[config.mk]
export PLATFORM = ihp-sg13g2
export DESIGN_NAME = mux_sel_arbiter
export DESIGN_NICKNAME = d
export VERILOG_FILES = /design/src/rtl/mux_sel_arbiter.sv
export SDC_FILE = /design/constraint.sdc
export NUM_CORES = 1
export LEC_CHECK = 0
export BUFFER_PORTS_ARGS = -buffer_cell sg13g2_buf_2
export CORE_AREA = 24 24 87 90
export DETAILED_ROUTE_END_ITERATION = 8
export DIE_AREA = 0 0 111 114
export PLACE_DENSITY_LB_ADDON = 0.25
export SYNTH_ARGS = -nofsm -noshare
export SYNTH_HDL_FRONTEND = slang
export SYNTH_SLANG_ARGS = --single-unit
[constraint.sdc]
create_clock -name clk -period 2.1 [get_ports clk]
set_clock_uncertainty 0.1 [all_clocks]
set_input_delay 0.42 -clock clk [delete_from_list [all_inputs] [get_ports clk]]
set_output_delay 0.42 -clock clk [all_outputs]
set_load 0.05 [all_outputs]
[src/rtl/mux_sel_arbiter.sv]
// Four-channel round-robin arbiter that owns the 2-bit select of a shared 4:1 mux.
// Grants are held until done, withdrawal, or a hold timeout, with zero-bubble regrant.
module mux_sel_arbiter #(
  parameter int HOLD_MAX = 8,
  parameter int CNT_W    = 8
) (
  input  logic       clk,
  input  logic       rst_n,
  input  logic [3:0] req,
  input  logic       done,
  output logic [1:0] sel,
  output logic [3:0] gnt,
  output logic       gnt_valid,
  output logic       hold_expired
);

  localparam logic [0:0] ST_IDLE  = 1'b0;
  localparam logic [0:0] ST_GRANT = 1'b1;

  localparam logic [CNT_W-1:0] HOLD_LAST = CNT_W'(HOLD_MAX - 1);
  localparam logic [CNT_W-1:0] CNT_SAT   = '1;

  logic [0:0]       state;
  logic [1:0]       rr_ptr;
  logic [CNT_W-1:0] hold_cnt;

  logic [1:0] winner;
  logic       any_req;
  logic       owner_req;
  logic       timeout;
  logic       release_now;

  // Scan from ptr+4 down to ptr+1 so the nearest requester after ptr overwrites the rest.
  function automatic logic [1:0] pick(input logic [3:0] r, input logic [1:0] ptr);
    logic [1:0] idx;
    pick = ptr;
    for (int k = 4; k >= 1; k--) begin
      idx = ptr + 2'(k);
      if (r[idx]) pick = idx;
    end
  endfunction

  always_comb begin
    winner      = pick(req, rr_ptr);
    any_req     = |req;
    owner_req   = req[sel];
    timeout     = (hold_cnt == HOLD_LAST);
    release_now = done | ~owner_req | timeout;
  end

  always_ff @(posedge clk or negedge rst_n) begin
    if (!rst_n) begin
      state        <= ST_IDLE;
      sel          <= 2'b00;
      gnt          <= 4'b0000;
      gnt_valid    <= 1'b0;
      hold_expired <= 1'b0;
      hold_cnt     <= '0;
      rr_ptr       <= 2'd3;
    end else begin
      hold_expired <= 1'b0;
      case (state)
        ST_IDLE: begin
          // sel is left alone here so the mux select does not glitch while idle.
          if (any_req) begin
            state     <= ST_GRANT;
            sel       <= winner;
            gnt       <= 4'b0001 << winner;
            gnt_valid <= 1'b1;
            rr_ptr    <= winner;
            hold_cnt  <= '0;
          end
        end
        ST_GRANT: begin
          if (!release_now) begin
            if (hold_cnt != CNT_SAT) hold_cnt <= hold_cnt + 1'b1;
          end else begin
            // Only a pure timeout counts as expiry; done or withdrawal take precedence.
            hold_expired <= timeout & ~done & owner_req;
            if (any_req) begin
              sel      <= winner;
              gnt      <= 4'b0001 << winner;
              rr_ptr   <= winner;
              hold_cnt <= '0;
            end else begin
              state     <= ST_IDLE;
              gnt       <= 4'b0000;
              gnt_valid <= 1'b0;
              hold_cnt  <= '0;
            end
          end
        end
        default: begin
          state     <= ST_IDLE;
          gnt       <= 4'b0000;
          gnt_valid <= 1'b0;
          hold_cnt  <= '0;
        end
      endcase
    end
  end

endmodule
==> results of run 1 <==
-- flip-flops by register name, summed over array words and instances, names as in the netlist --
signal / flops
hold_expired: 1
gnt: 4
gnt_valid: 1
rr_ptr: 2
state: 1
sel: 2
hold_cnt: 8
-- cell usage in the layout, fill, tap and decap left out, drive strengths merged --
cell / count
nand2: 8
or3: 1
nor4: 1
nand3b: 1
buf: 22
o21ai: 18
nand2b: 3
and3: 1
nor3: 3
or4: 1
nor2: 8
nor2b: 1
and2: 3
a22oi: 4
mux2: 4
a21o: 1
or2: 1
inv: 10
dfrbpq: 19
nand3: 5
a21oi: 14
nand4: 2
and4: 2
-- final cells by class --
type                       count  area (um2)
timing repair buffer          17       148.8
clock buffer                   5       45.36
clock inverter                 1       5.443
multi-input combinational     82       827.4
sequential                    19       930.8
fill                         223        1791
inverter                       9       54.43
-- logic make-up after synthesis --
kind of cell	count (synthesis)	share of synthesized area
muxes	4	0.04004
and+or+nand+nor	41	0.2212
DFF	19	0.5136
buffers and inverters	9	0.03003
AOI/OAI and AO/OA	37	0.1951
-- power groups by stage --
stage | registers [mW] | clock network (mW) | logic [mW]
2_1_floorplan | 0.735 | 0 | 0.164
3_5_place_dp | 0.665 | 0 | 0.341
4_1_cts | 0.657 | 0.126 | 0.342
5_1_grt | 0.666 | 0.139 | 0.368
3_3_place_gp | 0.664 | 0 | 0.335
6_report | 0.657 | 0.123 | 0.340
-- per-stage QoR --
step | util | hold slack, ns
after floorplan | - | 0.1799
after global placement | 0.5157 | 0.1831
after detailed placement | 0.5157 | 0.1840
after CTS | 0.5291 | 0.1996
after global routing | 0.5291 | 0.2088
final | 0.5291 | 0.1980
-- worst max-delay path by stage --
stage	startpoint	endpoint	slack (ns)	depth (start not counted)
6_report	hold_cnt[5]	gnt[0]	0.74	5
5_1_grt	hold_cnt[5]	gnt[1]	0.66	5
4_1_cts	hold_cnt[5]	gnt[0]	0.73	5
3_5_place_dp	req[1]	hold_cnt[5]	0.59	7
3_3_place_gp	req[1]	hold_cnt[5]	0.62	7
2_1_floorplan	req[1]	hold_cnt[5]	0.82	6
-- worst max-delay path, delay by kind of cell, from the launching register on --
kind            cells  cell delay (ns)
compound gates      2             0.27
flops               1             0.24
simple gates        3             0.63
-- metal layers --
| layer | vias up | GRT usage | routed length, um |
|---|---|---|---|
| Metal3 | 20 | 0.05939 | 1434 |
| Metal4 | 0 | 0.0007713 | 73 |
| Metal5 | - | 0 | 0 |
| Metal1 | 456 | - | - |
| Metal2 | 421 | 0.09487 | 1752 |
==> flow_metrics.py, run 1 <==
metrics = {
    "outcome": {
        "status": "complete, no violations",
    },
    "power_and_ir_drop": {
        "p_sw_mw": 0.3425,
        "p_total_mw": 1.119,
        "p_leak_nw": 120.3,
        "vdd_drop_max_mv": 3.012,
        "clkPwrFrac": 0.110,
        "p_int_mw": 0.7763,
        "power.share.combinational": 0.304,
        "p_per_area_nw_per_um2": 556.0,
        "p_sw_frac": 0.3061,
        "power_frac_seq": 0.587,
    },
    "clocking": {
        "cts-root-buf": "buf_2",
        "htreeDepth": 2,
        "clkLatencyLatePin_ns": 0.19,
        "cts.repair.resized": 0,
        "cts.sinks": 19,
        "clk_pin_slew_worst_paths_ns": 0.05,
        "hold_buffers": 0,
        "cts_tree": "done",
        "cts_inserted_buffers": 5,
        "cts_setup_buffers": 0,
        "cts_max_path_buffers": 2,
    },
    "detailed_routing": {
        "route.detailed.drc": 0,
        "drtAntennaViolNets": 0,
        "num_vias": 897,
        "wl_per_cell_um": 24.52,
        "wirelength_mm": 3.261,
        "viasPerCell": 6.744,
        "drtIter0Drc": 72,
        "drt_first_pass_iters": 4,
    },
    "timing": {
        "setup_ws_ns": 0.7360,
        "drv_fanout": 0,
        "setup_viol": 0,
        "period_share": 0.6495,
        "period_minus_slack_ns": 1.364,
        "rsz0062_at_grt": "no",
        "finalSetupTns_ns": 0,
        "fmax_mhz": 733.2,
        "worstMarginPinSlew_ns": 0.2740,
        "finalHoldViolations": 0,
        "drv_slew": 0,
        "relSlewSlack": 0.8907,
    },
    "die": {
        "die_h_um": 114,
        "initial_core_util": 0.4766,
        "fp.coreArea_um2": 3803,
        "placementRows": 16,
        "die-area_um2": 12650,
        "tap-cell-count": 0,
        "io_pins": 15,
        "die_w_um": 111,
    },
    "critical_path": {
        "cp_cell_sequence": "or4_1 -> nor3_2 -> a21o_2 -> nand4_1 -> o21ai_1",
        "r2r-end": "gnt[0]",
        "crit_path_end_kind": "flop",
        "critPathMaxFanout": 7,
        "rrSetupSlack_ns": 0.74,
        "cp-start-kind": "flop",
        "critPathKind": "reg2reg",
        "worstRegToRegCells": 5,
        "r2r_start": "hold_cnt[5]",
        "cp.arrival_ns": 1.31,
        "crit_required_ns": 2.05,
        "slowest_stage": "or4_1",
        "slowest_delay_ns": 0.26,
    },
    "final_layout": {
        "fin_cells": 133,
        "syn2layout_area_growth_pct": 11.01,
        "drive_gt1_frac": 0.1955,
        "nets": 141,
        "stdcell_area_um2": 2012,
        "antennaDiodeCount": 0,
    },
    "job": {
        "drv_cap": 0,
    },
    "yosys": {
        "synth_fp_nets": 117,
        "synth_top_cell_by_area": "dfrbpq_1",
        "yosysMostFrequentCell": "dfrbpq_1",
        "synth_area_leaders": "dfrbpq_1 51%, o21ai_1 9.0%, a21oi_1 6.5%",
        "syn_inst": 110,
        "synthTopCellsByCount": "19 x dfrbpq_1, 18 x o21ai_1, 13 x a21oi_1, 8 x inv_1, 8 x nand2_1",
        "syn_area_um2": 1813,
        "syn_area_per_cell_um2": 16.48,
        "synth_ff_type": "dfrbpq_1",
        "ys_seq_area_frac": 0.5136,
        "synth_cell_type_count": 26,
        "synth_top_area_frac": 0.5136,
        "ys_ff_latch": 19,
        "synth_warnings": 1,
    },
    "placed_design": {
        "dp_worst_setup_slack_ns": 0.5857,
        "placed_area_um2": 1961,
        "globalplace.congestion": 0.4721,
        "dp.cells": 127,
        "port_buffers": 14,
        "hpwl_mm": 2.508,
    },
    "global_route": {
        "grt_max_degree": 9,
        "antenna_found_initial": 0,
        "grt-ovfl-total": 0,
        "grt_pass1_wl_mm": 5.112,
        "grt_use_total": 0.03755,
        "grt_pass1_vias": 881,
    },
    "hold_path": {
        "holdPathStages": 2,
        "worstHoldStart": "gnt[2]",
        "hp-class": "reg2reg",
        "hold_end": "gnt[2]",
    },
}
Power figures use the tool's default switching activity.
==> run 2: changes to the inputs <==
==> constraint.sdc (replaced) <==
create_clock -name clk -period 1.2 [get_ports clk]
set_clock_uncertainty 0.1 [all_clocks]
set_input_delay 0.24 -clock clk [delete_from_list [all_inputs] [get_ports clk]]
set_output_delay 0.24 -clock clk [all_outputs]
set_load 0.05 [all_outputs]
==> run 2 against run 1 <==
Clock power grew 100%. Register-to-register slack worse by 0.69 ns. Sequential share of layout area shrank 5.4 points. Critical path type unchanged. Die area unchanged. Hold slack got worse by 0.047 ns.
==> flow_metrics.py, run 2 (same netlist as run 1, synthesis figures left out) <==
metrics = {
    "outcome": {
        "status": "complete, no violations",
    },
    "timing": {
        "drv_fanout": 0,
        "relSlewSlack": 0.9006,
        "finalHoldWorstSlack_ns": 0.1514,
        "setup_ws_ns": 0.04424,
        "fmax_mhz": 865.2,
        "rsz0062_at_grt": "yes",
        "worstMarginPinSlew_ns": 0.2492,
        "finalSetupTns_ns": 0,
        "setup_viol": 0,
        "period_minus_slack_ns": 1.156,
        "drv_slew": 0,
        "period_share": 0.9631,
        "finalHoldViolations": 0,
    },
    "critical_path": {
        "worstRegToRegCells": 7,
        "critPathMaxFanout": 4,
        "cp-start-kind": "flop",
        "critPathKind": "reg2reg",
        "crit_required_ns": 1.17,
        "crit_path_end_kind": "flop",
        "cp.arrival_ns": 1.13,
    },
    "clocking": {
        "cts_inserted_buffers": 5,
        "clk_pin_slew_worst_paths_ns": 0.06,
        "cts-root-buf": "buf_2",
        "htreeDepth": 2,
        "hold_buffers": 0,
        "clkLatencyLatePin_ns": 0.20,
        "cts_max_path_buffers": 2,
        "cts_tree": "done",
        "cts.sinks": 19,
    },
    "detailed_routing": {
        "num_vias": 1006,
        "route.detailed.drc": 0,
        "wirelength_mm": 3.585,
        "viasPerCell": 6.097,
        "drt_first_pass_iters": 4,
        "drtIter0Drc": 47,
        "wl_per_cell_um": 21.73,
        "drtAntennaViolNets": 0,
    },
    "placed_design": {
        "port_buffers": 14,
        "hpwl_mm": 2.795,
        "placed_area_um2": 2175,
        "dp_worst_setup_slack_ns": -0.004260,
        "globalplace.congestion": 0.4898,
    },
    "final_layout": {
        "largestRegisters": "hold_cnt (8), gnt (4)",
        "largest-register": "hold_cnt",
        "multi_input_area_um2": 843.7,
        "fill_cells": 218,
        "final_common_cell": "buf_1",
        "drive_gt1_frac": 0.2364,
        "largest_reg_flops": 8,
        "seq_area_um2": 934.4,
        "stdcell_area_um2": 2290,
        "antennaDiodeCount": 0,
        "nets": 171,
        "syn2layout_area_growth_pct": 26.33,
        "final_cell_mix": "29 x buf_1, 24 x buf_2, 18 x o21ai_1",
    },
    "die": {
        "initial_core_util": 0.4766,
        "tap-cell-count": 0,
        "fp.coreArea_um2": 3803,
        "die_h_um": 114,
        "die-area_um2": 12650,
        "die_w_um": 111,
        "placementRows": 16,
        "io_pins": 15,
    },
    "hold_path": {
        "hp-class": "in2async",
    },
    "global_route": {
        "grt_pass1_wl_mm": 5.774,
        "antenna_found_initial": 0,
        "grt-ovfl-total": 0,
        "grt_max_degree": 9,
        "grt_pass1_vias": 999,
        "grt_use_total": 0.04182,
    },
    "power_and_ir_drop": {
        "p_leak_nw": 103.7,
        "p_total_mw": 2.055,
        "p_per_area_nw_per_um2": 897.3,
        "vdd_drop_max_mv": 8.426,
    },
    "job": {
        "drv_cap": 0,
    },
}
==> run 2: area by class of cell <==
type | count | area share
multi-input cells | 82 | 0.3685
inverters | 9 | 0.02377
clock buffers | 7 | 0.02615
repair buffers | 47 | 0.1712
clock inverters | 1 | 0.002377
flip-flops and latches | 19 | 0.4081
==> run 2: metrics by stage <==
| stage | std cells | util |
|---|---|---|
| global route | 165 | 0.6021 |
| detailed placement | 153 | 0.5720 |
| CTS | 161 | 0.5892 |
| global placement | 153 | 0.5720 |
| finish | 165 | 0.6021 |
| floorplan | 110 | - |
==> run 2: worst max-delay path, cell delays in order (launching register included) <==
cell and delay (ns):
dfrbpq_1 0.19, or4_1 0.23, nor3_2 0.10, buf_2 0.11
a21oi_2 0.04, buf_2 0.11, o21ai_1 0.11, o21ai_1 0.06
==> run 2: layer usage <==
metal   GRT usage  vias up  routed length [um]
Metal1          -      519                   -
Metal2     0.1080      451                1898
Metal3    0.06508       36                1528
Metal4          0        0                 158
Metal5          0        -                   0
==> run 2: final timing paths <==
| check | slack (ns) | from | endpoint |
|---|---|---|---|
| max in group asynchronous | 0.54 | rst_n | rr_ptr[1] |
| hold / removal | 0.15 | rst_n | sel[1] |
| min in group clk | 0.20 | gnt[2] | gnt[2] |
| setup reg to reg | 0.04 | hold_cnt[4] | gnt[1] |
| setup / recovery | 0.04 | hold_cnt[4] | gnt[1] |
| hold reg to reg | 0.20 | gnt[2] | gnt[2] |
==> run 2: power by group <==
part | switching, mW | internal [mW]
Sequential | 0.0778 | 1.06
Clock | 0.143 | 0.104
Combinational | 0.408 | 0.259
Total | 0.629 | 1.43
==> run 2: timing repair <==
item | 4_1_cts | 5_1_grt
resized for setup | 0 | 7
setup buffers | 0 | 4
setup endpoints to repair | 0 | 12
==> run 3: changes to the inputs <==
--- a/config.mk
+++ b/config.mk
@@ -9,7 +9,7 @@
 export CORE_AREA = 24 24 87 90
 export DETAILED_ROUTE_END_ITERATION = 8
 export DIE_AREA = 0 0 111 114
-export PLACE_DENSITY_LB_ADDON = 0.25
+export PLACE_DENSITY = 0.76
 export SYNTH_ARGS = -nofsm -noshare
 export SYNTH_HDL_FRONTEND = slang
 export SYNTH_SLANG_ARGS = --single-unit
==> run 3 against run 2 <==
Sequential cell count did not move. Hold slack improved by 0.020 ns. Final cell count fell by 3.0%. Non-clock buffer count is 5 lower. Wire length is 1.2% higher. Fmax fell by 0.59%. Critical path depth fell by 1. Clock-buffer cell count unchanged. Core utilization fell by 1.0 points. Via count shrank 1.4%. Critical endpoint is now gnt[2]. Largest cell class unchanged.
==> flow_metrics.py, run 3 (same netlist as run 1, synthesis figures left out) <==
metrics = {
    "timing": {
        "fmax_mhz": 860.1,
        "drv_fanout": 0,
        "setup_viol": 0,
        "rsz0062_at_grt": "yes",
        "finalHoldViolations": 0,
        "period_minus_slack_ns": 1.163,
        "relSlewSlack": 0.9055,
        "finalSetupTns_ns": 0,
        "period_share": 0.9689,
        "finalHoldWorstSlack_ns": 0.1714,
        "worstMarginPinSlew_ns": 0.2370,
        "drv_slew": 0,
    },
    "power_and_ir_drop": {
        "p_leak_nw": 108.4,
        "p_per_area_nw_per_um2": 915.3,
        "p_total_mw": 2.059,
        "vdd_drop_max_mv": 5.395,
    },
    "die": {
        "initial_core_util": 0.4766,
        "die_h_um": 114,
        "placementRows": 16,
        "die_w_um": 111,
        "io_pins": 15,
        "tap-cell-count": 0,
        "fp.coreArea_um2": 3803,
        "die-area_um2": 12650,
    },
    "detailed_routing": {
        "dr_wl_metal4_um": 142,
        "drtIter0Drc": 45,
        "num_vias": 992,
        "wirelength_mm": 3.627,
        "route.detailed.drc": 0,
        "drt_first_pass_iters": 4,
        "viasPerCell": 6.200,
        "top_layer": "Metal5",
        "wl_per_cell_um": 22.67,
        "wl_metal2_mm": 1.945,
        "metal3_length_mm": 1.534,
        "drtAntennaViolNets": 0,
    },
    "final_layout": {
        "syn2layout_area_growth_pct": 24.12,
        "antennaDiodeCount": 0,
        "drive_gt1_frac": 0.2688,
        "nets": 166,
        "largest_reg_flops": 8,
        "largestRegisters": "hold_cnt (8), gnt (4)",
        "final_common_cell": "buf_2",
        "fin_cells": 160,
        "largest-register": "hold_cnt",
        "final_cell_mix": "28 x buf_2, 21 x buf_1, 18 x o21ai_1",
    },
    "placed_design": {
        "port_buffers": 14,
        "hpwl_mm": 2.902,
        "globalplace.congestion": 0.5160,
        "dp.cells": 151,
    },
    "clocking": {
        "cts_tree": "done",
        "cts_max_path_buffers": 2,
        "cts_inserted_buffers": 5,
        "htreeDepth": 2,
        "cts.sinks": 19,
        "cts-root-buf": "buf_2",
        "clk_pin_slew_worst_paths_ns": 0.06,
        "hold_buffers": 0,
        "clkLatencyLatePin_ns": 0.20,
    },
    "critical_path": {
        "cp.arrival_ns": 1.14,
        "crit_path_end_kind": "flop",
        "crit_required_ns": 1.17,
        "cp-start-kind": "flop",
        "critPathKind": "reg2reg",
        "critPathMaxFanout": 3,
    },
    "job": {
        "drv_cap": 0,
    },
    "hold_path": {
        "hp-class": "in2async",
    },
    "global_route": {
        "grt-ovfl-total": 0,
        "grt_pass1_vias": 968,
        "grt_use_total": 0.04289,
        "antenna_found_initial": 0,
        "grt_max_degree": 9,
        "grt_pass1_wl_mm": 5.781,
    },
    "outcome": {
        "status": "complete, no violations",
    },
}
-- run 3: final timing paths --
check | from | endpoint | slack, ns | cells past startpoint
worst min-delay path | rst_n | rr_ptr[1] | 0.17 | 1
max in group asynchronous | rst_n | hold_cnt[7] | 0.55 | 2
worst max-delay path | hold_cnt[7] | gnt[2] | 0.04 | 6
worst max register to register | hold_cnt[7] | gnt[2] | 0.04 | 6
worst min register to register | gnt[1] | gnt[1] | 0.21 | 2
min in group clk | gnt[1] | gnt[1] | 0.21 | 2
-- run 3: area by class of cell --
class | instances | area, um2
fill | 213 | 1553
sequential | 19 | 934.4
multi-input combinational | 82 | 849.1
timing repair buffer | 42 | 346.6
clock buffer | 7 | 59.88
inverter | 9 | 54.43
clock inverter | 1 | 5.443
-- run 3: critical path, stage by stage (launching register included) --
cell and delay [ns]:
dfrbpq_2 0.19, or4_1 0.22, nor3_2 0.12, a21o_2 0.12
buf_1 0.09, nand2_2 0.08, o21ai_1 0.11
-- run 3: power by group --
part           switching [mW]  total (mW)  internal [mW]
sequential             0.0769        1.14           1.06
combinational           0.414       0.671          0.257
clock                   0.144       0.248          0.104
-- run 3: layer usage --
layer | track usage | up-vias
Metal1 | - | 509
Metal2 | 0.1095 | 450
Metal3 | 0.06508 | 31
Metal4 | 0.003471 | 2
Metal5 | 0 | -
-- run 3: metrics by stage --
step / instance area (um2) / utilization / setup WS, ns
2_1_floorplan: 1814 / - / 0.05829
3_3_place_gp: 2148 / 0.5649 / -0.01132
3_5_place_dp: 2148 / 0.5649 / -0.04069
4_1_cts: 2217 / 0.5830 / 0.003122
5_1_grt: 2250 / 0.5916 / -0.03220
6_report: 2250 / 0.5916 / 0.03733
-- run 3: timing repair --
| item | CTS | global route |
|---|---|---|
| setup buffers | 0 | 1 |
| endpoints found under the hold margin | 0 | 0 |
| pin swaps | 0 | 5 |
| resized for setup | 1 | 9 |
| endpoints found under the setup margin | 2 | 13 |
